--- src/rtl/fp_div_pkg.sv ---
// Shared encodings, FSM states and IEEE-754 field classification helpers for the iterative divider.
// Helpers take fields zero-extended to 64 bits so that one package serves every format width.
package fp_div_pkg;

  localparam logic [1:0] RM_RNE = 2'b00;
  localparam logic [1:0] RM_RTZ = 2'b01;
  localparam logic [1:0] RM_RDN = 2'b10;
  localparam logic [1:0] RM_RUP = 2'b11;

  localparam int FLG_NX = 0;
  localparam int FLG_UF = 1;
  localparam int FLG_OF = 2;
  localparam int FLG_DZ = 3;
  localparam int FLG_NV = 4;

  typedef enum logic [2:0] {
    S_IDLE,
    S_UNPACK,
    S_DIVIDE,
    S_NORM,
    S_ROUND,
    S_DONE
  } state_t;

  function automatic logic [63:0] ones(input int n);
    return (64'd1 << n) - 64'd1;
  endfunction

  function automatic logic is_nan(input logic [63:0] e, input logic [63:0] m, input int ew);
    return (e == ones(ew)) && (m != 64'd0);
  endfunction

  function automatic logic is_inf(input logic [63:0] e, input logic [63:0] m, input int ew);
    return (e == ones(ew)) && (m == 64'd0);
  endfunction

  // Subnormals are flushed, so a zero exponent field alone means zero.
  function automatic logic is_zero(input logic [63:0] e);
    return e == 64'd0;
  endfunction

  function automatic logic [63:0] qnan(input int ew, input int mw);
    return (ones(ew) << mw) | (64'd1 << (mw - 1));
  endfunction

endpackage

--- src/rtl/fp_round_pack.sv ---
// Rounds a normalised significand (hidden, mantissa, guard) plus sticky and packs it into an IEEE-754 word.
// Applies overflow to inf/max-finite per rounding direction and flushes tiny results to signed zero.
module fp_round_pack
  import fp_div_pkg::*;
#(
  parameter int EXP_W = 8,
  parameter int MAN_W = 23
) (
  input  logic                    sign_i,
  input  logic signed [EXP_W+1:0] exp_i,
  input  logic [MAN_W+1:0]        sig_i,
  input  logic                    sticky_i,
  input  logic [1:0]              rm_i,
  output logic [EXP_W+MAN_W:0]    res_o,
  output logic                    of_o,
  output logic                    uf_o,
  output logic                    nx_o
);

  localparam logic signed [EXP_W+1:0] EMAX = (EXP_W+2)'((1 << EXP_W) - 1);
  localparam logic signed [EXP_W+1:0] EONE = (EXP_W+2)'(1);

  logic                    guard, lsb, inexact, rup, carry, to_inf, zero_sig;
  logic [MAN_W-1:0]        man_r;
  logic signed [EXP_W+1:0] exp_r;

  always_comb begin
    guard    = sig_i[0];
    lsb      = sig_i[1];
    inexact  = guard | sticky_i;
    zero_sig = ~sig_i[MAN_W+1];
    case (rm_i)
      RM_RNE:  rup = guard & (sticky_i | lsb);
      RM_RTZ:  rup = 1'b0;
      RM_RDN:  rup = sign_i & inexact;
      default: rup = ~sign_i & inexact;
    endcase
    // A carry out of the stored mantissa means 1.11..1 rounded to 10.0: mantissa wraps to 0, exponent bumps.
    {carry, man_r} = {1'b0, sig_i[MAN_W:1]} + {{MAN_W{1'b0}}, rup};
    exp_r  = exp_i + $signed({{(EXP_W+1){1'b0}}, carry});
    to_inf = (rm_i == RM_RNE) | ((rm_i == RM_RDN) & sign_i) | ((rm_i == RM_RUP) & ~sign_i);
    of_o   = ~zero_sig & (exp_r >= EMAX);
    uf_o   = ~zero_sig & ~of_o & (exp_r < EONE);
    nx_o   = inexact | of_o | uf_o;
    if (of_o) begin
      res_o = to_inf ? {sign_i, {EXP_W{1'b1}}, {MAN_W{1'b0}}}
                     : {sign_i, {(EXP_W-1){1'b1}}, 1'b0, {MAN_W{1'b1}}};
    end else if (uf_o || zero_sig) begin
      res_o = {sign_i, {(EXP_W+MAN_W){1'b0}}};
    end else begin
      res_o = {sign_i, exp_r[EXP_W-1:0], man_r};
    end
  end

endmodule

--- src/rtl/fp_div_iter.sv ---
// Multi-cycle IEEE-754 divider: radix-2 restoring, one quotient bit per cycle, FTZ on inputs and outputs.
// Operands are captured at accept; the result is held in output registers until consumed.
module fp_div_iter
  import fp_div_pkg::*;
#(
  parameter int EXP_W = 8,
  parameter int MAN_W = 23
) (
  input  logic                 clk,
  input  logic                 rst,
  input  logic                 en,
  input  logic                 in_valid,
  output logic                 in_ready,
  input  logic [EXP_W+MAN_W:0] a,
  input  logic [EXP_W+MAN_W:0] b,
  input  logic [1:0]           rm,
  output logic                 out_valid,
  input  logic                 out_ready,
  output logic [EXP_W+MAN_W:0] q,
  output logic [4:0]           flags,
  output logic                 busy
);

  localparam int W  = 1 + EXP_W + MAN_W;
  localparam int R  = MAN_W + 3;
  localparam int CW = $clog2(MAN_W + 4);
  localparam logic [CW-1:0]           LAST = CW'(MAN_W + 2);
  localparam logic signed [EXP_W+1:0] BIAS = (EXP_W+2)'((1 << (EXP_W - 1)) - 1);
  localparam logic signed [EXP_W+1:0] EONE = (EXP_W+2)'(1);
  localparam logic [W-1:0]            QNAN = W'(qnan(EXP_W, MAN_W));

  state_t                  state_q, state_d;
  logic [CW-1:0]           cnt_q, cnt_d;
  logic [W-1:0]            a_q, a_d, b_q, b_d, q_q, q_d;
  logic [4:0]              flags_q, flags_d;
  logic [1:0]              rm_q, rm_d;
  logic                    sign_q, sign_d, spec_q, spec_d;
  logic signed [EXP_W+1:0] exp_q, exp_d;
  logic [R-1:0]            rem_q, rem_d, quo_q, quo_d, rem_sub;
  logic [MAN_W:0]          div_q, div_d;

  logic [EXP_W-1:0] ea, eb;
  logic [MAN_W-1:0] ma, mb;
  logic             a_nan, b_nan, a_inf, b_inf, a_zero, b_zero;
  logic             sgn, special, ge;
  logic [W-1:0]     spec_res, rp_res;
  logic [4:0]       spec_flg;
  logic             rp_of, rp_uf, rp_nx;

  assign ea     = a_q[W-2:MAN_W];
  assign eb     = b_q[W-2:MAN_W];
  assign ma     = a_q[MAN_W-1:0];
  assign mb     = b_q[MAN_W-1:0];
  assign a_nan  = is_nan(64'(ea), 64'(ma), EXP_W);
  assign b_nan  = is_nan(64'(eb), 64'(mb), EXP_W);
  assign a_inf  = is_inf(64'(ea), 64'(ma), EXP_W);
  assign b_inf  = is_inf(64'(eb), 64'(mb), EXP_W);
  assign a_zero = is_zero(64'(ea));
  assign b_zero = is_zero(64'(eb));
  assign sgn    = a_q[W-1] ^ b_q[W-1];

  always_comb begin
    special  = 1'b1;
    spec_res = '0;
    spec_flg = '0;
    if (a_nan || b_nan || (a_zero && b_zero) || (a_inf && b_inf)) begin
      spec_res         = QNAN;
      spec_flg[FLG_NV] = 1'b1;
    end else if (b_zero && !a_zero && !a_inf) begin
      spec_res         = {sgn, {EXP_W{1'b1}}, {MAN_W{1'b0}}};
      spec_flg[FLG_DZ] = 1'b1;
    end else if (a_inf) begin
      spec_res = {sgn, {EXP_W{1'b1}}, {MAN_W{1'b0}}};
    end else if (b_inf || a_zero) begin
      spec_res = {sgn, {(W-1){1'b0}}};
    end else begin
      special = 1'b0;
    end
  end

  // Subtract-then-double keeps r < 2d, so the first bit produced is the integer bit of ma/mb.
  always_comb begin
    ge      = rem_q >= {2'b00, div_q};
    rem_sub = ge ? rem_q - {2'b00, div_q} : rem_q;
  end

  fp_round_pack #(.EXP_W(EXP_W), .MAN_W(MAN_W)) u_round (
    .sign_i  (sign_q),
    .exp_i   (exp_q),
    .sig_i   (quo_q[R-1:1]),
    .sticky_i(quo_q[0] | (|rem_q)),
    .rm_i    (rm_q),
    .res_o   (rp_res),
    .of_o    (rp_of),
    .uf_o    (rp_uf),
    .nx_o    (rp_nx)
  );

  always_comb begin
    state_d = state_q;
    cnt_d   = cnt_q;
    a_d     = a_q;
    b_d     = b_q;
    rm_d    = rm_q;
    sign_d  = sign_q;
    exp_d   = exp_q;
    rem_d   = rem_q;
    div_d   = div_q;
    quo_d   = quo_q;
    spec_d  = spec_q;
    q_d     = q_q;
    flags_d = flags_q;
    if (en) begin
      case (state_q)
        S_IDLE: begin
          if (in_valid) begin
            a_d     = a;
            b_d     = b;
            rm_d    = rm;
            state_d = S_UNPACK;
          end
        end
        S_UNPACK: begin
          sign_d = sgn;
          exp_d  = $signed({2'b00, ea}) - $signed({2'b00, eb}) + BIAS;
          rem_d  = {2'b00, 1'b1, ma};
          div_d  = {1'b1, mb};
          quo_d  = '0;
          cnt_d  = '0;
          spec_d = special;
          // Specials pass through ROUND untouched so their result lands two edges after accept.
          if (special) begin
            q_d     = spec_res;
            flags_d = spec_flg;
            state_d = S_ROUND;
          end else begin
            state_d = S_DIVIDE;
          end
        end
        S_DIVIDE: begin
          rem_d = rem_sub << 1;
          quo_d = {quo_q[R-2:0], ge};
          cnt_d = cnt_q + 1'b1;
          if (cnt_q == LAST) state_d = S_NORM;
        end
        S_NORM: begin
          if (!quo_q[R-1]) begin
            quo_d = quo_q << 1;
            exp_d = exp_q - EONE;
          end
          state_d = S_ROUND;
        end
        S_ROUND: begin
          if (!spec_q) begin
            q_d             = rp_res;
            flags_d         = '0;
            flags_d[FLG_OF] = rp_of;
            flags_d[FLG_UF] = rp_uf;
            flags_d[FLG_NX] = rp_nx;
          end
          state_d = S_DONE;
        end
        S_DONE: begin
          if (out_ready) state_d = S_IDLE;
        end
        default: state_d = S_IDLE;
      endcase
    end
  end

  always_ff @(posedge clk) begin
    if (rst) begin
      state_q <= S_IDLE;
      cnt_q   <= '0;
      spec_q  <= 1'b0;
      q_q     <= '0;
      flags_q <= '0;
    end else begin
      state_q <= state_d;
      cnt_q   <= cnt_d;
      spec_q  <= spec_d;
      q_q     <= q_d;
      flags_q <= flags_d;
    end
  end

  always_ff @(posedge clk) begin
    a_q    <= a_d;
    b_q    <= b_d;
    rm_q   <= rm_d;
    sign_q <= sign_d;
    exp_q  <= exp_d;
    rem_q  <= rem_d;
    div_q  <= div_d;
    quo_q  <= quo_d;
  end

  assign in_ready  = en && (state_q == S_IDLE);
  assign out_valid = (state_q == S_DONE);
  assign busy      = (state_q != S_IDLE);
  assign q         = q_q;
  assign flags     = flags_q;

endmodule
--- config.mk ---
export PLATFORM = asap7
export DESIGN_NAME = fp_div_iter
export DESIGN_NICKNAME = d
export VERILOG_FILES = /design/src/rtl/fp_div_pkg.sv /design/src/rtl/fp_round_pack.sv /design/src/rtl/fp_div_iter.sv
export SDC_FILE = /design/constraint.sdc
export NUM_CORES = 1
export LEC_CHECK = 0
export ABC_CLOCK_PERIOD_IN_PS = 350
export BUFFER_PORTS_ARGS = -buffer_cell BUFx2_ASAP7_75t_R
export CORE_AREA = 1 1 21.6 21.8
export CORNER = BC
export CTS_CLUSTER_DIAMETER = 5
export DETAILED_ROUTE_END_ITERATION = 6
export DIE_AREA = 0 0 22.6 22.8
export GPL_TIMING_DRIVEN = 0
export PLACE_DENSITY_LB_ADDON = 0.08
export SLEW_MARGIN = 30
export SYNTH_ARGS = -nofsm -noshare
export SYNTH_HDL_FRONTEND = slang
export SYNTH_SLANG_ARGS = --single-unit
export TNS_END_PERCENT = 30
--- constraint.sdc ---
# times in ps, capacitances in fF
create_clock -name clk -period 350 [get_ports clk]
set_input_delay 52.5 -clock clk [delete_from_list [all_inputs] [get_ports clk]]
set_output_delay 52.5 -clock clk [all_outputs]
set_load 1 [all_outputs]
--- asap7_excerpts/config.mk ---
# Excerpt of asap7/config.mk
# A value set with ?= is a default, which the design's own settings replace.
export DONT_USE_CELLS          = *x1p*_ASAP7* *xp*_ASAP7*
export DONT_USE_CELLS          += SDF* ICG*
export MIN_ROUTING_LAYER       ?= M2
export MIN_CLK_ROUTING_LAYER   ?= M4
export MAX_ROUTING_LAYER       ?= M7
--- asap7_excerpts/tech.lef ---
# Excerpt of asap7/lef/asap7_tech_1x_201209.lef
LAYER M1
  TYPE ROUTING ;
  DIRECTION VERTICAL ;
  PITCH 0.036 ;
  WIDTH 0.018 ;
END M1
LAYER M2
  TYPE ROUTING ;
  DIRECTION HORIZONTAL ;
  WIDTH 0.018 ;
  PITCH 0.045 0.036 ;
END M2
LAYER M3
  TYPE ROUTING ;
  DIRECTION VERTICAL ;
  PITCH 0.036 ;
  WIDTH 0.018 ;
END M3
LAYER M4
  TYPE ROUTING ;
  DIRECTION HORIZONTAL ;
  PITCH 0.048 ;
  WIDTH 0.024 ;
END M4
LAYER M5
  TYPE ROUTING ;
  DIRECTION VERTICAL ;
  PITCH 0.048 ;
  WIDTH 0.024 ;
END M5
LAYER M6
  TYPE ROUTING ;
  DIRECTION HORIZONTAL ;
  PITCH 0.064 ;
  WIDTH 0.032 ;
END M6
LAYER M7
  TYPE ROUTING ;
  DIRECTION VERTICAL ;
  PITCH 0.064 ;
  WIDTH 0.032 ;
  TYPE ROUTING ;
  DIRECTION VERTICAL ;
END M7
# Excerpt of asap7/lef/asap7sc7p5t_28_R_1x_220121a.lef
SITE asap7sc7p5t
  CLASS CORE ;
  SIZE 0.054 BY 0.270 ;
END asap7sc7p5t
--- asap7_excerpts/setRC.tcl ---
# Excerpt of asap7/setRC.tcl
# kohm/um and fF/um, for estimates until the routed wires are extracted.
set_layer_rc -layer M2 -resistance 4.62311E-02 -capacitance 1.84542E-01
set_layer_rc -layer M3 -resistance 3.63251E-02 -capacitance 1.53955E-01
set_layer_rc -layer M4 -resistance 2.03083E-02 -capacitance 1.89434E-01
set_layer_rc -layer M5 -resistance 1.93005E-02 -capacitance 1.71593E-01
set_layer_rc -layer M6 -resistance 1.18619E-02 -capacitance 1.76146E-01
set_layer_rc -layer M7 -resistance 1.25311E-02 -capacitance 1.47030E-01
set_wire_rc -signal -resistance 3.23151E-02 -capacitance 1.73323E-01
set_wire_rc -clock -resistance 5.13971E-02 -capacitance 1.44549E-01
--- asap7_excerpts/cells.lib ---
/* Excerpt of the cell library that the flow read, with its values unchanged. Cells: for some kinds
   of gate, the type with the most total area after synthesis of run 1. It also covers part of the
   worst setup path after synthesis of run 1. Some of that path's arcs have their delay table, in
   full. Where several tables fit an arc's edges, the slowest sets its delay; tables that set no
   delay on this path are left out. All files have the units and conditions of the first. Everything
   else is left out. */
/* asap7/lib/NLDM/asap7sc7p5t_AO_RVT_FF_nldm_211120.lib.gz */
library (asap7sc7p5t_AO_RVT_FF_nldm_211120) {
  delay_model : table_lookup;
  capacitive_load_unit (1,ff);
  leakage_power_unit : "1pW";
  time_unit : "1ps";
  voltage_unit : "1V";
  nom_temperature : 0;
  nom_voltage : 0.77;
  operating_conditions (PVT_0P77V_0C) {
    process : 1;
    temperature : 0;
    voltage : 0.77;
  }
  lu_table_template (delay_template_7x7_x1) {
    variable_1 : input_net_transition;
    variable_2 : total_output_net_capacitance;
  }
  cell (AO21x1_ASAP7_75t_R) {
    area : 0.08748;
    leakage_power () {
      value : 82.0151;
    }
    pin (Y) {
      direction : output;
      function : "(A1 * A2) + (B)";
      timing () {
        related_pin : "B";
        timing_sense : positive_unate;
        timing_type : combinational;
        when : "(!A1 * A2)";
        cell_rise (delay_template_7x7_x1) {
          index_1 ("5, 10, 20, 40, 80, 160, 320");
          index_2 ("0.72, 1.44, 2.88, 5.76, 11.52, 23.04, 46.08");
          values ( \
            "10.343, 12.4777, 16.3956, 24.0208, 39.1377, 69.298, 129.574", \
            "11.8318, 13.9384, 17.8686, 25.4949, 40.6422, 70.8095, 131.094", \
            "13.9533, 16.1035, 20.0729, 27.7224, 42.8609, 73.0289, 133.312", \
            "16.7949, 18.9545, 22.9151, 30.5959, 45.7958, 75.9679, 136.258", \
            "20.3276, 22.5761, 26.5879, 34.2678, 49.4493, 79.7124, 140.036", \
            "24.4726, 26.9243, 31.0385, 38.7229, 53.9251, 84.197, 144.622", \
            "28.6874, 31.5124, 35.9731, 43.7917, 58.9716, 89.3005, 149.705" \
          );
        }
      }
    }
    pin (A1) {
      direction : input;
      capacitance : 0.620008;
      rise_capacitance : 0.620008;
      fall_capacitance : 0.611597;
    }
    pin (A2) {
      direction : input;
      capacitance : 0.634173;
      rise_capacitance : 0.634173;
      fall_capacitance : 0.634001;
    }
    pin (B) {
      direction : input;
      capacitance : 0.634463;
      rise_capacitance : 0.626818;
      fall_capacitance : 0.634463;
    }
  }
}
/* asap7/lib/NLDM/asap7sc7p5t_INVBUF_RVT_FF_nldm_220122.lib.gz */
library (asap7sc7p5t_INVBUF_RVT_FF_nldm_211120) {
  lu_table_template (delay_template_7x7_x1) {
    variable_1 : input_net_transition;
    variable_2 : total_output_net_capacitance;
  }
  cell (BUFx12f_ASAP7_75t_R) {
    area : 0.26244;
    pin (Y) {
      direction : output;
      function : "A";
      timing () {
        related_pin : "A";
        timing_sense : positive_unate;
        timing_type : combinational;
        cell_fall (delay_template_7x7_x1) {
          index_1 ("5, 10, 20, 40, 80, 160, 320");
          index_2 ("5.76, 11.52, 23.04, 46.08, 92.16, 184.32, 368.64");
          values ( \
            "12.252, 13.9989, 16.9135, 22.1278, 31.9075, 51.2091, 89.6831", \
            "13.8548, 15.603, 18.5397, 23.7199, 33.5404, 52.8436, 91.3182", \
            "16.8647, 18.6264, 21.5805, 26.7748, 36.5894, 55.8234, 94.3049", \
            "21.2243, 23.0763, 26.1282, 31.413, 41.3017, 60.529, 99.0054", \
            "27.3667, 29.3252, 32.5475, 37.9913, 47.9343, 67.343, 105.668", \
            "35.987, 38.1467, 41.6004, 47.2449, 57.2506, 76.5994, 115.15", \
            "48.4865, 50.9096, 54.6943, 60.816, 71.0482, 90.4158, 128.824" \
          );
        }
      }
    }
    pin (A) {
      direction : input;
      capacitance : 2.60175;
      rise_capacitance : 2.60175;
      fall_capacitance : 2.59691;
    }
  }
}
/* asap7/lib/NLDM/asap7sc7p5t_OA_RVT_FF_nldm_211120.lib.gz */
library (asap7sc7p5t_OA_RVT_FF_nldm_211120) {
  cell (OAI21x1_ASAP7_75t_R) {
    area : 0.11664;
    leakage_power () {
      value : 91.5746;
    }
    pin (Y) {
      direction : output;
      function : "(!A1 * !A2) + (!B)";
    }
    pin (A1) {
      direction : input;
      capacitance : 1.23921;
      rise_capacitance : 1.23921;
      fall_capacitance : 1.22492;
    }
    pin (A2) {
      direction : input;
      capacitance : 1.07892;
      rise_capacitance : 1.07761;
      fall_capacitance : 1.07892;
    }
    pin (B) {
      direction : input;
      capacitance : 1.37889;
      rise_capacitance : 1.37827;
      fall_capacitance : 1.37889;
    }
  }
}
/* asap7/lib/NLDM/asap7sc7p5t_SIMPLE_RVT_FF_nldm_211120.lib.gz */
library (asap7sc7p5t_SIMPLE_RVT_FF_nldm_250407) {
  lu_table_template (delay_template_7x7) {
    variable_1 : input_net_transition;
    variable_2 : total_output_net_capacitance;
  }
  cell (OR5x1_ASAP7_75t_R) {
    area : 0.11664;
    pin (Y) {
      direction : output;
      function : "(A) + (B) + (C) + (D) + (E)";
      timing () {
        related_pin : "E";
        timing_sense : positive_unate;
        timing_type : combinational;
        cell_fall (delay_template_7x7) {
          index_1 ("5, 10, 20, 40, 80, 160, 320");
          index_2 ("0.72, 1.44, 2.88, 5.76, 11.52, 23.04, 46.08");
          values ( \
            "31.5083, 34.6834, 39.835, 48.3359, 63.0679, 90.3514, 143.77", \
            "32.3439, 35.5111, 40.6736, 49.1681, 63.9006, 91.1815, 144.6", \
            "33.7983, 36.968, 42.1233, 50.6051, 65.3382, 92.6386, 146.06", \
            "36.176, 39.3605, 44.5211, 53.0345, 67.7755, 95.0875, 148.482", \
            "39.1863, 42.4702, 47.7857, 56.4203, 71.3412, 98.781, 152.188", \
            "43.464, 46.8916, 52.3713, 61.2829, 76.4368, 104.05, 157.606", \
            "50.9656, 54.6716, 60.5459, 69.905, 85.5438, 113.487, 167.243" \
          );
        }
      }
    }
    pin (A) {
      direction : input;
      capacitance : 0.56734;
      rise_capacitance : 0.56734;
      fall_capacitance : 0.565436;
    }
    pin (B) {
      direction : input;
      capacitance : 0.522478;
      rise_capacitance : 0.511084;
      fall_capacitance : 0.522478;
    }
    pin (C) {
      direction : input;
      capacitance : 0.520474;
      rise_capacitance : 0.508527;
      fall_capacitance : 0.520474;
    }
    pin (D) {
      direction : input;
      capacitance : 0.52088;
      rise_capacitance : 0.508005;
      fall_capacitance : 0.52088;
    }
    pin (E) {
      direction : input;
      capacitance : 0.561649;
      rise_capacitance : 0.547954;
      fall_capacitance : 0.561649;
    }
  }
  cell (XNOR2x2_ASAP7_75t_R) {
    area : 0.16038;
    cell_leakage_power : 154.365;
    leakage_power () {
      value : 154.365;
    }
    pin (Y) {
      direction : output;
      function : "(A * B) + (!A * !B)";
    }
    pin (A) {
      direction : input;
      capacitance : 1.08224;
      rise_capacitance : 1.07583;
      fall_capacitance : 1.08224;
    }
    pin (B) {
      direction : input;
      capacitance : 1.01434;
      rise_capacitance : 1.01434;
      fall_capacitance : 0.918217;
    }
  }
}
/* asap7/lib/NLDM/asap7sc7p5t_SEQ_RVT_FF_nldm_220123.lib */
library (asap7sc7p5t_SEQ_RVT_FF_nldm_220123) {
  cell (DFFHQNx1_ASAP7_75t_R) {
    area : 0.2916;
    leakage_power () {
      value : 150.698;
    }
    pin (QN) {
      direction : output;
      function : "IQN";
    }
    pin (CLK) {
      direction : input;
      capacitance : 0.52201;
      rise_capacitance : 0.517449;
      fall_capacitance : 0.52201;
    }
    pin (D) {
      direction : input;
      capacitance : 0.62135;
      rise_capacitance : 0.62135;
      fall_capacitance : 0.619256;
    }
    ff (IQN,IQNN) {
      clocked_on : "CLK";
      next_state : "!D";
    }
  }
}
After elaboration in Yosys (flattened, before gate mapping)
Cells that the tools add are included.

Bits in registers: 198. Memories kept: 0. Bits of input ports: 71. Logic and storage cells: 131. RAM bits: 0. Latch bits: 0. Bits in read-only memories: 0.

Shift-type cells: 0. Add/sub/neg operators: 7. Reduce and logical (&&, ||, !) cells: 38. Equality and inequality tests: 17. Divide/modulo/power cells: 0. Muxes and demuxes: 33. Magnitude comparators: 3. Multiply operators: 0. Bitwise operators: 19.

Operator list (count): 32-bit two-way mux (6); 26-bit one-hot mux with 3 select lines (1); 32-bit one-hot mux with 2 select lines (1); 31-bit two-way mux (2); 26-bit one-hot mux with 2 select lines (1); 23-bit logical NOT (2); 23-bit nonzero test (2); 26-bit by 24-bit greater-or-equal comparator with 1-bit output (1); 26-bit two-way mux (1); 26-bit OR reduction (1); 25-bit two-way mux (1); 25-bit by 24-bit subtractor with 25-bit output (1); 23-bit by 1-bit adder with 24-bit output (1); 24-bit two-way mux (1); 10-bit one-hot mux with 2 select lines (1); 5-bit one-hot mux with 2 select lines (2); 3-bit one-hot mux with 6 select lines (1); 8-bit == test (second input constant) (2); 8-bit logical NOT (2); 3-bit two-way mux (4); 10-bit by 2-bit adder with 10-bit output (1); 9-bit by 8-bit adder with 10-bit output (second input constant) (1); 10-bit by 9-bit greater-or-equal comparator with 1-bit output (second input constant) (1); 10-bit by 2-bit less-than comparator with 1-bit output (second input constant) (1); other kinds (29) (79).

Logic depth before layout (Yosys ltp)
Gate-level depths: netlist of run 1.

Depth in word-level cells: 17. Gate-level depth with buffers: 16. Gate-level depth less buffers: 16.

Cells and area by module
From an unflattened synthesis of run 1, not the netlist that was laid out.

Cell total of the unflattened synthesis: 1480. Area, all modules: 182.556 um^2.

Modules (own cells, without submodules): fp_div_iter (times used 1, cells an instance 1309, seq. area each 57.737 um^2, area an instance 163.646 um^2); fp_round_pack (times used 1, cells an instance 171, seq. area each 0.000 um^2, area an instance 18.910 um^2).

Worst setup path before layout of run 1
OpenSTA, ideal clock, no wires.

Path kind: flip-flop to flip-flop. From: register quo_q[18]. To: register q_q[13], in the netlist q[13]. Path buffers: 2. Cell stages (with the launch flop): 13. Data arrival time: 349.3 ps. Slack: -14.6 ps. Cells stage by stage: DFFHQNx1 OR4x1 OR4x1 OR5x1 OR4x2 XNOR2x1 OR5x1 AO221x1 BUFx6f BUFx12f OAI21x1 AO21x1 AND3x2.

Longest elaborated chain between the ends: 12. Elaborated cells on any way between the ends: 13. Classes of those cells: add/sub: 2; order compare: 2; mux: 4; bitwise: 4; reduce/logical: 1.

RTL lines: start, declared (RTL line fp_div_iter.sv:39) `logic [R-1:0] rem_q, rem_d, quo_q, quo_d, rem_sub;`; start signal, assigned (RTL line fp_div_iter.sv:195) `quo_q <= quo_d;`; 23-bit by 1-bit adder with 24-bit output (*) (RTL line fp_round_pack.sv:39) `{carry, man_r} = {1'b0, sig_i[MAN_W:1]} + {{MAN_W{1'b0}}, rup};`; 10-bit by 2-bit adder with 10-bit output (*) (RTL line fp_round_pack.sv:40) `exp_r = exp_i + $signed({{(EXP_W+1){1'b0}}, carry});`; 10-bit by 9-bit greater-or-equal comparator with 1-bit output (RTL line fp_round_pack.sv:42) `of_o = ~zero_sig & (exp_r >= EMAX);`; 1-bit AND (RTL line fp_round_pack.sv:42); 1-bit NOT (RTL line fp_round_pack.sv:43) `uf_o = ~zero_sig & ~of_o & (exp_r < EONE);`; 1-bit AND (2 in series) (RTL line fp_round_pack.sv:43); 1-bit logical OR (RTL line fp_round_pack.sv:48) `end else if (uf_o || zero_sig) begin`; 31-bit two-way mux (RTL line fp_round_pack.sv:48); 31-bit two-way mux (*) (RTL line fp_round_pack.sv:45) `if (of_o) begin`; 32-bit two-way mux (*) (RTL line fp_div_iter.sv:154) `if (!spec_q) begin`; 32-bit one-hot mux with 2 select lines (*) (RTL line fp_div_iter.sv:114) `case (state_q)`; end signal, assigned (RTL line fp_div_iter.sv:182) `q_q <= q_d;`; end, declared (RTL line fp_div_iter.sv:34) `logic [W-1:0] a_q, a_d, b_q, b_d, q_q, q_d;`.

Every way passes the cells marked *; elsewhere a longest branch is shown, timed or not. The select of a mux whose other input is x is not followed. A chain may end at the register's enable or synchronous reset.

Final worst setup path of run 1
From: register div_q[0]. To: register rem_q[25].

Longest elaborated chain between the ends: 3. Elaborated cells on any way between the ends: 4. Classes of those cells: add/sub: 1; order compare: 1; mux: 2.

RTL lines: start, declared (RTL line fp_div_iter.sv:40) `logic [MAN_W:0] div_q, div_d;`; start signal, assigned (RTL line fp_div_iter.sv:194) `div_q <= div_d;`; 25-bit by 24-bit subtractor with 25-bit output / 26-bit by 24-bit greater-or-equal comparator with 1-bit output (equally long branches) (RTL line fp_div_iter.sv:84, fp_div_iter.sv:83); 25-bit two-way mux (*) (RTL line fp_div_iter.sv:84) `rem_sub = ge ? rem_q - {2'b00, div_q} : rem_q;`; 26-bit one-hot mux with 2 select lines (*) (RTL line fp_div_iter.sv:114); end signal, assigned (RTL line fp_div_iter.sv:193) `rem_q <= rem_d;`; end, declared (RTL line fp_div_iter.sv:39).

Every way passes the cells marked *; elsewhere a longest branch is shown, timed or not.

Use of the excerpt's cells after synthesis of run 1
Cells by type: DFFHQNx1 (count 198, total area 57.737 um^2); AO21x1 (count 120, total area 10.498 um^2); OAI21x1 (count 84, total area 9.798 um^2); XNOR2x2 (count 59, total area 9.462 um^2); OR5x1 (count 8, total area 0.933 um^2); BUFx12f (count 1, total area 0.262 um^2); other types (39) (count 839, total area 78.965 um^2); all cells (count 1309, total area 167.655 um^2).

Slew, load and delay along the worst setup path after synthesis of run 1
OpenSTA, ideal clock, no wires.

Path kind: flip-flop to flip-flop. Clock arrival at the launching flip-flop: 0.0 ps.

Arc by arc: DFFHQNx1 (arc CLK->QN, edge in and out rise->fall, input slew 0.0 ps, load 4.62 fF, cell delay 45.4 ps, arrival at the output 45.4 ps); OR4x1 (arc B->Y, edge in and out fall->fall, input slew 32.9 ps, load 3.08 fF, cell delay 37.6 ps, arrival at the output 83.0 ps); OR4x1 (arc D->Y, edge in and out fall->fall, input slew 22.0 ps, load 2.76 fF, cell delay 35.2 ps, arrival at the output 118.2 ps); OR5x1 (arc B->Y, edge in and out fall->fall, input slew 20.5 ps, load 1.97 fF, cell delay 35.8 ps, arrival at the output 154.0 ps); OR4x2 (arc C->Y, edge in and out fall->fall, input slew 18.2 ps, load 5.06 fF, cell delay 40.7 ps, arrival at the output 194.7 ps); XNOR2x1 (arc B->Y, edge in and out fall->fall, input slew 21.6 ps, load 1.80 fF, cell delay 20.3 ps, arrival at the output 215.0 ps); OR5x1 (arc E->Y, edge in and out fall->fall, input slew 14.9 ps, load 2.22 fF, cell delay 39.0 ps, arrival at the output 254.0 ps); AO221x1 (arc B1->Y, edge in and out fall->fall, input slew 19.3 ps, load 1.33 fF, cell delay 24.9 ps, arrival at the output 279.0 ps); BUFx6f (arc A->Y, edge in and out fall->fall, input slew 11.8 ps, load 8.51 fF, cell delay 16.9 ps, arrival at the output 295.8 ps); BUFx12f (arc A->Y, edge in and out fall->fall, input slew 10.7 ps, load 12.99 fF, cell delay 16.2 ps, arrival at the output 312.0 ps); OAI21x1 (arc B->Y, edge in and out fall->rise, input slew 10.1 ps, load 0.63 fF, cell delay 5.6 ps, arrival at the output 317.6 ps); AO21x1 (arc B->Y, edge in and out rise->rise, input slew 14.3 ps, load 0.61 fF, cell delay 12.4 ps, arrival at the output 330.1 ps); AND3x2 (arc B->Y, edge in and out rise->rise, input slew 7.3 ps, load 0.62 fF, cell delay 19.3 ps, arrival at the output 349.3 ps).

Data arrival time: 349.3 ps. Required time: 334.8 ps. Slack: -14.6 ps.

==> metrics.cfg, run 1 <==
[clocking]
clk_pin_slew_ps=16
cts_buffer_depth=2
cts_made_buffers=17
htree_num_levels=4
cts_tree=built
cts-root-buf=BUFx4
clock_latency_ps=70
clock_sinks=198

[timing]
setup_viol=3
rsz0062_at_grt=yes
fmax_ghz=2.80
slew_headroom_pct=76.9
layout_setup_ws_ps=-6.61
min_period_over_period_pct=102
worstMarginPinSlew_ps=73.9
layout_min_cycle_time_ps=357
skew_ps=7.22
finalHoldViolCount=0
drv_slew=0
tns_ps=-11.9

[grt]
grt_overflow_total=0
grt_max_degree=19
track_usage_pct=9.49
grt_pass1_vias=11500
grt_pass1_wl_um=6140

[logic_synthesis]
syn-num-nets=1388
ys.warnings.count=1
synth_cells=1309
avgSynthCellArea_um2=0.128
synth_ff_type=DFFHQNx1
syn_area_um2=168
ys_types=45
ys_seq_area_share_pct=34.4
ys_ff_latch=198
ys_async_sr_fraction_pct=0

[placement]
dpl.hpwl_um=3100
portBuffers=109
gp_congestion=0.576

[routing]
post_drt_wl_per_cell_um=2.34
drc_errors=0
final_antenna_net_count=0
drt-total-wl_um=4050
dr.first_iter.drc_count=245
vias=12400
drtPass1Iterations=4
routed_via_density=7.20

[critical_path]
r2r_end=rem_q[25]
endpoint=rem_q[25]
cp.required_ps=409
start_kind=flop
rr_worst_depth=15
crit_fanout=3
r2r_start=div_q[0]
end_kind=flop
cp-startpoint=div_q[0]
regToRegSetupSlack_ps=-7
path_class=reg -> reg
critPathArrivalTime_ps=416

[job]
max_cap_viol_count=0

[layout]
layout_common_cells=242 x BUFx2, 188 x DFFHQNx1, 131 x INVx1, 117 x AO21x1, 93 x NOR2x1
antenna_cells=0
nets=1639
drive_gt1_share_pct=42.1
layout_commonest_cell=BUFx2
fill_cells=2215
syn_to_final_growth_pct=17.6

[power_and_ir_drop]
peakVddDrop_mv=6.05
p_per_area_mw_per_mm2=24700
power.leakage_nw=132
totalPowerFinal_w=0.00487

[status]
outcome=finished, violations left
violations=negative setup slack

[floorplan]
rows=76
design.die.area_um2=515
coreArea_um2=422
ioPinCount=111
start_util_pct=39.7
die_w_um=22.6
die_h_um=22.8

[hold_path]
hold_path_class=in -> reg

## worst max-delay path, cell delays in order, from the launching register on
cell and delay (ps):
DFFHQNx1 39, INVx1 11, AND2x2 17, FAx1 18
INVx1 15, FAx1 20, MAJx2 26, OA21x2 19
AO21x2 19, AO221x1 25, AO222x2 34, NAND3x1 12
AO222x2 24, AO221x1 20, AND5x1 30, OR3x1 12
## metal layers
metal  vias to the layer above  share of wire, %  wire, um  track usage [%]
M6                           0                 0         0                0
M7                           -                 0         0                0
M3                         447                52      2090             19.9
M4                          76               5.0       202             2.37
M1                        5035                 -         -                -
M5                           0               2.5       103             2.66
M2                        6867                41      1650             21.1
## worst min-delay path by stage
stage	start	to	slack, ps	cells after the start
final	b[15]	b_q[15]	6	3
after global routing	a[12]	a_q[12]	0.7	3
after CTS	a[10]	a_q[10]	2	3
after detailed placement	quo_q[0]	quo_q[0]	38	1
after global placement	quo_q[0]	quo_q[0]	37	1
after floorplan	quo_q[0]	quo_q[0]	36	1
## repair_timing
item                                    in CTS  in global routing
gates resized for setup                     31                 24
endpoints found under the setup margin      61                 52
pin swaps                                   25                 34
hold buffers                                67                  0
cloned                                       1                  4
setup buffers                               37                 17
endpoints found under the hold margin       70                  0
## per-stage QoR
stage / cells / utilization [%] / hold slack (ps) / instance area [um2] / setup WS [ps]
final: 1725 / 46.7 / 6.06 / 197 / -6.61
after global routing: 1725 / 46.7 / 0.699 / 197 / -13.3
after CTS: 1707 / 46.1 / 2.45 / 195 / -11.6
after detailed placement: 1570 / 42.6 / 37.5 / 180 / -44.0
after global placement: 1570 / 42.6 / 37.3 / 180 / -43.5
after floorplan: 1309 / - / 35.7 / 168 / -11.8
## cell families (layout without fill, tap and decap cells)
logic type | Yosys count | in the layout | synth area share (%)
AND/OR/NAND/NOR | 413 | 413 | 22.7
AO/OA/AOI/OAI | 376 | 376 | 25.4
buffers and inverters | 213 | 477 | 7.20
flip-flops | 198 | 198 | 34.4
XOR/XNOR | 82 | 82 | 7.85
adder cells (fa/ha/maj) | 27 | 27 | 2.46
## flip-flops by register name, indices dropped and copies added (netlist names), 2 cells and up
name	cells
state_q	3
exp_q	10
flags	5
div_q	23
a_q	32
q	32
b_q	32
cnt_q	5
quo_q	26
rm_q	2
rem_q	26
## area by class of cell
type | instances | area (um2) | share of cell area (%)
Timing Repair Buffer | 235 | 18.3 | 9.26
Tap cell | 152 | 4.43 | 2.25
Multi-Input combinational cell | 898 | 98.8 | 50.1
Buffer | 77 | 6.34 | 3.22
Sequential cell | 198 | 57.9 | 29.4
Clock buffer | 21 | 4.11 | 2.09
Inverter | 133 | 5.86 | 2.97
Clock inverter | 11 | 1.47 | 0.747
## cell usage after synthesis, types with 9 or more instances
master,number,share of area [%]
AND3x1,41,2.1
NAND2x1,60,3.1
AO222x2,20,2.1
OR3x1,66,3.4
AND4x1,29,1.8
OR2x2,18,0.94
OA211x2,24,1.7
AND2x2,57,3.0
OR4x1,15,0.91
AOI21x1,23,1.6
XNOR2x2,59,5.6
NOR2x1,93,4.9
AO21x1,120,6.3
AO32x1,10,0.70
DFFHQNx1,198,34
BUFx2,72,3.1
XOR2x2,22,2.1
INVx1,132,3.4
OA21x2,55,3.3
OAI21x1,84,5.8
AND5x1,12,0.83
OAI22x1,9,0.78
MAJx2,19,1.5
## power breakdown
group	internal, W	switching [W]
sequential	0.00127	0.000292
clock	0.000355	0.000369
combinational	0.00148	0.00110
total	0.00311	0.00176
Note: power is estimated with default switching activity, not from simulation.
==> inputs of run 2 (changes only) <==
CORE_AREA = 1 1 22.7 20.8   (was 1 1 21.6 21.8)
DIE_AREA = 0 0 23.7 21.8   (was 0 0 22.6 22.8)
GPL_TIMING_DRIVEN = 1   (was 0)
SETUP_SLACK_MARGIN = 2.0   (was unset)
==> run 2 against run 1 <==
Compared with the run above: first-iteration DRC count is 8.6% higher; fmax rose by 1.2%; final area up 0.48%; the flow still finishes with violations (negative setup slack); largest power group unchanged; combinational power shrank 2%; via count decreased by 0.33%; non-clock buffer count is 27 lower; worst setup slack better by 4.4 ps; worst hold slack got worse by 2.2 ps; clock-buffer cell count shrank 4; sequential power about the same; die area increased by 0.27%; register-to-register slack gained 4 ps.
==> metrics.cfg, run 2 (synthesized netlist as in run 1, its figures left out) <==
[routing]
dr.first_iter.drc_count=266  ; +8.6%
vias=12400  ; -0.33%
final_antenna_net_count=0  ; unchanged
drc_errors=0  ; unchanged
routed_via_density=7.33  ; +1.7%
drtPass1Iterations=4  ; unchanged
drt-total-wl_um=3950  ; -2.2%
post_drt_wl_per_cell_um=2.34  ; -0.23%

[layout]
antenna_cells=0  ; unchanged
layout_common_cells=197 x DFFHQNx1, 170 x BUFx2, 132 x INVx1, 119 x AO21x1, 103 x BUFx3
utilization_pct=46.4  ; -0.28 points
layoutNonFillerInstCount=1690  ; -2.0%
finalInstanceArea_um2=198  ; +0.48%
syn_to_final_growth_pct=18.1
layout_commonest_cell=DFFHQNx1
drive_gt1_share_pct=40.0  ; -2.1 points
nets=1612  ; -1.6%

[clocking]
cts_buffer_depth=2  ; unchanged
clock_latency_ps=65  ; -5 ps
cts_tree=built
clock_sinks=198  ; unchanged
cts-root-buf=BUFx8
clk_pin_slew_ps=12  ; -4 ps
htree_num_levels=4  ; unchanged
cts_made_buffers=17  ; unchanged

[critical_path]
end_kind=flop
cp.required_ps=401  ; -8 ps
path_class=reg -> reg
path_delay_family=simple AND/OR/NAND/NOR gates
timing.critical_path.buf_inv=1  ; -1
cp_slowest_cell=DFFHQNx1
regToRegSetupSlack_ps=-2  ; +4 ps
start_kind=flop
cp_cell_sequence=AND4x1, AND5x2, AND5x2, OA21x2, OR3x1, OR4x1, XNOR2x2, AND2x4, AND4x2, BUFx6f, AND3x1, OA211x2
crit_fanout=12  ; +9
critPathArrivalTime_ps=404  ; -12 ps
cp_common_cell=AND5x2
max_stage_delay_ps=40  ; about the same

[grt]
grt_pass1_wl_um=6000  ; -2.3%
grt_max_degree=50  ; +31
grt_overflow_total=0  ; unchanged
track_usage_pct=9.19  ; -0.30 points
grt_pass1_vias=11200  ; -2.6%

[floorplan]
design.die.area_um2=517  ; +0.27%
ioPinCount=111  ; unchanged
die_h_um=21.8  ; -4.4%
coreArea_um2=427  ; +1.1%
die_w_um=23.7  ; +4.9%
start_util_pct=39.3  ; -0.43 points
rows=73  ; -3.9%

[power_and_ir_drop]
power.leakage_nw=134  ; +1.3%
peakVddDrop_mv=8.48  ; +40%
p_per_area_mw_per_mm2=25000  ; +1.2%

[timing]
layout_min_cycle_time_ps=352  ; -4.40 ps
skew_ps=9.27  ; +2.05 ps
worstMarginPinSlew_ps=167  ; +92.9 ps
fmax_ghz=2.84  ; +1.2%
finalHoldViolCount=0  ; unchanged
layout_setup_ws_ps=-2.22  ; +4.40 ps
slew_headroom_pct=47.9  ; -29 points
rsz0062_at_grt=yes
drv_slew=0  ; unchanged
setup_viol=8  ; +5
min_period_over_period_pct=101  ; -1.3 points
tns_ps=-7.57  ; +4.33 ps

[placement]
portBuffers=110  ; +0.92%
gp_congestion=0.556  ; -3.5%
post_dp_cell_area_um2=183  ; +1.7%
post-place-cells=1584  ; +0.89%
dpl.hpwl_um=2960  ; -4.5%
post-place-ws_ps=-2.09  ; +41.9 ps

[status]
violations=negative setup slack
outcome=finished, violations left

[hold_path]
hold_path_class=in -> reg

[job]
max_cap_viol_count=0  ; unchanged

## run 2: cell count changes in the layout (fill, tap and decap cells not counted), moves of 9 or more
cell	previous run	this run
DFFHQNx1	188	197
DFFHQNx2	10	1
BUFx10	16	0
BUFx3	58	103
BUFx2	242	170
BUFx16f	0	16
## run 2: through the flow
stage	hold slack [ps]	total power, W
after floorplan	35.7	0.00364
after global placement	37.8	0.00405
after detailed placement	38.1	0.00405
after CTS	0.0267	0.00494
after global routing	0.529	0.00511
final	3.82	0.00495
## run 2: routing by layer
metal / routed length [um] / vias to the layer above / global-route usage [%] / part of all wire [%]
M1: - / 4975 / - / -
M2: 1890 / 6848 / 24.0 / 48
M3: 1730 / 456 / 16.1 / 44
M4: 223 / 105 / 2.59 / 5.6
M5: 102 / 0 / 2.47 / 2.6
M6: 0 / 0 / 0 / 0
M7: 0 / - / 0 / 0
## run 2: final cells by class
type | instances | area [um2]
Fill cell | 2202 | 229
Tap cell | 146 | 4.26
Sequential cell | 198 | 57.8
Inverter | 133 | 5.85
Multi-Input combinational cell | 898 | 98.2
Clock buffer | 17 | 5.31
Clock inverter | 13 | 3.22
Timing Repair Buffer | 285 | 23.4
## run 2: timing repair
action	in CTS	in global routing
cloned	0	3
hold buffers	57	3
setup buffers	0	13
pin swaps	0	26
gates resized for setup	0	21
hold endpoints to repair	57	3
endpoints found under the setup margin	3	31
## run 2: final timing paths
kind	end	depth (start not counted)	from
setup / recovery	q[11]	12	rem_q[13]
hold / removal	a_q[19]	2	a[19]
setup reg to reg	q[11]	12	rem_q[13]
hold reg to reg	rem_q[0]	1	a_q[0]
## run 2: report_power, final
part           internal (W)  switching [W]  leakage, nW
Sequential          0.00127       0.000267         31.3
Clock              0.000475       0.000413         6.71
Combinational       0.00144        0.00108         95.7
==> inputs of run 3 (changes only) <==
ABC_AREA = 1   (was unset)
CORE_AREA = 1 1 22.9 20.9   (was 1 1 22.7 20.8)
DIE_AREA = 0 0 23.9 21.9   (was 0 0 23.7 21.8)
HOLD_SLACK_MARGIN = 5.0   (was unset)
==> run 3 against run 2 <==
Compared with the run above: the flow now finishes without violations; power down 0.90%; final cell count rose by 3.8%; register-to-register slack better by 5 ps; fmax rose by 1.3%; wire length is 5.1% lower; sequential share of layout area fell by 0.38 points; clock skew shrank 2.7 ps; clock power is 14% higher; critical path type unchanged; largest power group unchanged.
==> metrics.cfg, run 3 <==
[floorplan]
coreArea_um2=431  ; +1.0%
start_util_pct=39.6  ; +0.32 points
die_w_um=23.9  ; +0.84%
design.die.area_um2=523  ; +1.3%
rows=73  ; unchanged
ioPinCount=111  ; unchanged
die_h_um=21.9  ; +0.46%

[routing]
post_drt_wl_per_cell_um=2.14  ; -8.6%
routed_via_density=6.85  ; -6.6%
wl_m4_um=184  ; -17%
wl_m3_um=1650  ; -4.8%
dr.first_iter.drc_count=184  ; -31%
drt-total-wl_um=3750  ; -5.1%
final_antenna_net_count=0  ; unchanged
drtPass1Iterations=3  ; -1
vias=12000  ; -3.0%
drc_errors=0  ; unchanged
wl_m2_um=1840  ; -3.0%

[logic_synthesis]
synth_ff_type=DFFHQNx1
synth_cells=1364  ; +4.2%
ys_ff_latch=198  ; unchanged
ys_types=42  ; -6.7%
avgSynthCellArea_um2=0.125  ; -2.3%
ys_async_sr_fraction_pct=0  ; unchanged
yosys.area.top_type=DFFHQNx1
syn_area_um2=171  ; +1.8%
ys.warnings.count=1  ; unchanged
synth_top_area_share_pct=33.8  ; -0.61 points
ys_seq_area_share_pct=33.8  ; -0.61 points
synth_area_leaders=DFFHQNx1 34%, AO21x1 9.3%, NOR2x1 7.3%
synth_most_common_cell=DFFHQNx1
syn-num-nets=1443  ; +4.0%
synthTopCellsByCount=198 x DFFHQNx1, 181 x AO21x1, 177 x INVx1

[critical_path]
timing.critical_path.buf_inv=2  ; +1
cp_slowest_cell=DFFHQNx1
path_class=reg -> reg
start_kind=flop
regToRegSetupSlack_ps=2  ; +5 ps
cp.required_ps=397  ; -4 ps
cp_cell_sequence=NAND2x1, NOR2x1, NAND2x1, NOR2x1, NAND2x2, OAI21x1, AOI21x1, NAND3x2, NOR3x2, NAND3x2, XOR2x2, NOR2x1, NAND2x1, OAI21x1, BUFx6f, BUFx12f, NOR3x1, OAI21x1, AOI21x1
crit_fanout=8  ; -4
path_delay_family=simple AND/OR/NAND/NOR gates
max_stage_delay_ps=41  ; about the same
end_kind=flop
critPathArrivalTime_ps=395  ; -8 ps

[timing]
worstMarginPinSlew_ps=132  ; -35.0 ps
setup_viol=0  ; -8
slew_headroom_pct=58.8  ; +11 points
fmax_ghz=2.88  ; +1.3%
drv_slew=0  ; unchanged
skew_ps=6.53  ; -2.73 ps
layout_min_cycle_time_ps=348  ; -4.57 ps
finalHoldViolCount=0  ; unchanged
rsz0062_at_grt=yes
whs_ps=14.4  ; +10.6 ps
min_period_over_period_pct=99.3  ; -1.3 points

[clocking]
cts-root-buf=BUFx8
cts_tree=built
cts_buffer_depth=2  ; unchanged
clock_sinks=198  ; unchanged
cts_made_buffers=17  ; unchanged
htree_num_levels=4  ; unchanged
clk_pin_slew_ps=13  ; about the same
clock_latency_ps=63  ; -2 ps

[grt]
grt_overflow_total=0  ; unchanged
grt_pass1_vias=11100  ; -1.0%
grt_pass1_wl_um=5870  ; -2.1%
grt_max_degree=34  ; -32%
track_usage_pct=8.92  ; -0.27 points

[layout]
antenna_cells=0  ; unchanged
layout_common_cells=196 x DFFHQNx1, 181 x AO21x1, 178 x BUFx2, 177 x INVx1, 142 x NOR2x1
nets=1675  ; +3.9%
syn_to_final_growth_pct=17.6
drive_gt1_share_pct=32.6  ; -7.5 points
layout_commonest_cell=DFFHQNx1
finalInstanceArea_um2=201  ; +1.3%

[status]
outcome=finished clean

[placement]
post_dp_cell_area_um2=185  ; +1.3%
gp_congestion=0.562  ; +1.1%
dpl.hpwl_um=2870  ; -2.9%
portBuffers=110  ; unchanged

[job]
max_cap_viol_count=0  ; unchanged

[power_and_ir_drop]
power.leakage_nw=132  ; -1.7%
p_per_area_mw_per_mm2=24400  ; -2.2%
peakVddDrop_mv=11.8  ; +39%

[hold_path]
hold_path_class=in -> reg

run 3: changes by cell type after synthesis, sizes merged, moves of 28 or more:
cell,previous run,this run
OR3,66,2
NOR2,93,153
NAND2,60,130
INV,133,180
AO21,120,181
XNOR2,60,24
AOI21,23,51
run 3: worst paths after layout:
path,from,end,depth (start not counted)
worst max-delay path,rem_q[25],q[19],19
worst max register to register,rem_q[25],q[19],19
worst min register to register,b_q[7],div_q[7],1
worst min-delay path,a[11],a_q[11],3
run 3: worst min-delay path: cells and delay by family:
family	cells	cell delay (ps)
compound gates	1	14
buf+inv	2	22
run 3: report_power, final:
group / switching, W / internal, W
Clock: 0.000386 / 0.000620
Combinational: 0.00116 / 0.00123
Sequential: 0.000242 / 0.00127
run 3: cell families (layout without fill, tap and decap cells):
group	Yosys count	in the layout	share of synthesized area, %
buffers and inverters	244	489	8.05
adders and majority gates	15	15	1.49
AOI/OAI and AO/OA	391	391	24.0
DFF	198	198	33.8
and+or+nand+nor	447	447	26.2
xor gates and xnor gates	69	69	6.49
run 3: final cells by class:
type	count	area [um2]
Fill cell	2276	230
Multi-Input combinational cell	922	99.5
Sequential cell	198	57.8
Timing Repair Buffer	277	22.7
Inverter	180	7.95
Clock buffer	24	7.32
Tap cell	146	4.26
Clock inverter	8	1.22
run 3: repair_timing:
| item | CTS | global route |
|---|---|---|
| hold buffers | 66 | 0 |
| gates resized for setup | 1 | 15 |
| setup buffers | 3 | 9 |
| pin swaps | 2 | 25 |
| endpoints found under the hold margin | 66 | 0 |
| setup endpoints to repair | 17 | 39 |
| gates cloned | 1 | 0 |
run 3: routing by layer:
layer / GRT usage [%] / vias up / share of wire [%]
M2: 23.6 / 6638 / 49
M4: 1.94 / 76 / 4.9
M6: 0 / 0 / 0
M1: - / 4929 / -
M5: 2.47 / 0 / 2.2
M3: 15.9 / 374 / 44
M7: 0 / - / 0
run 3: metrics by stage:
stage / power, W / cells / util [%] / setup TNS, ps / setup WS (ps)
4_1_cts: 0.00492 / 1746 / 46.2 / 0 / 2.13
6_report: 0.00490 / 1755 / 46.6 / 0 / 2.35
3_3_place_gp: 0.00390 / 1644 / 43.0 / 0 / 3.38
5_1_grt: 0.00508 / 1755 / 46.6 / -282 / -12.1
2_1_floorplan: 0.00351 / 1364 / - / -182 / -7.76
3_5_place_dp: 0.00390 / 1644 / 43.0 / 0 / 1.06
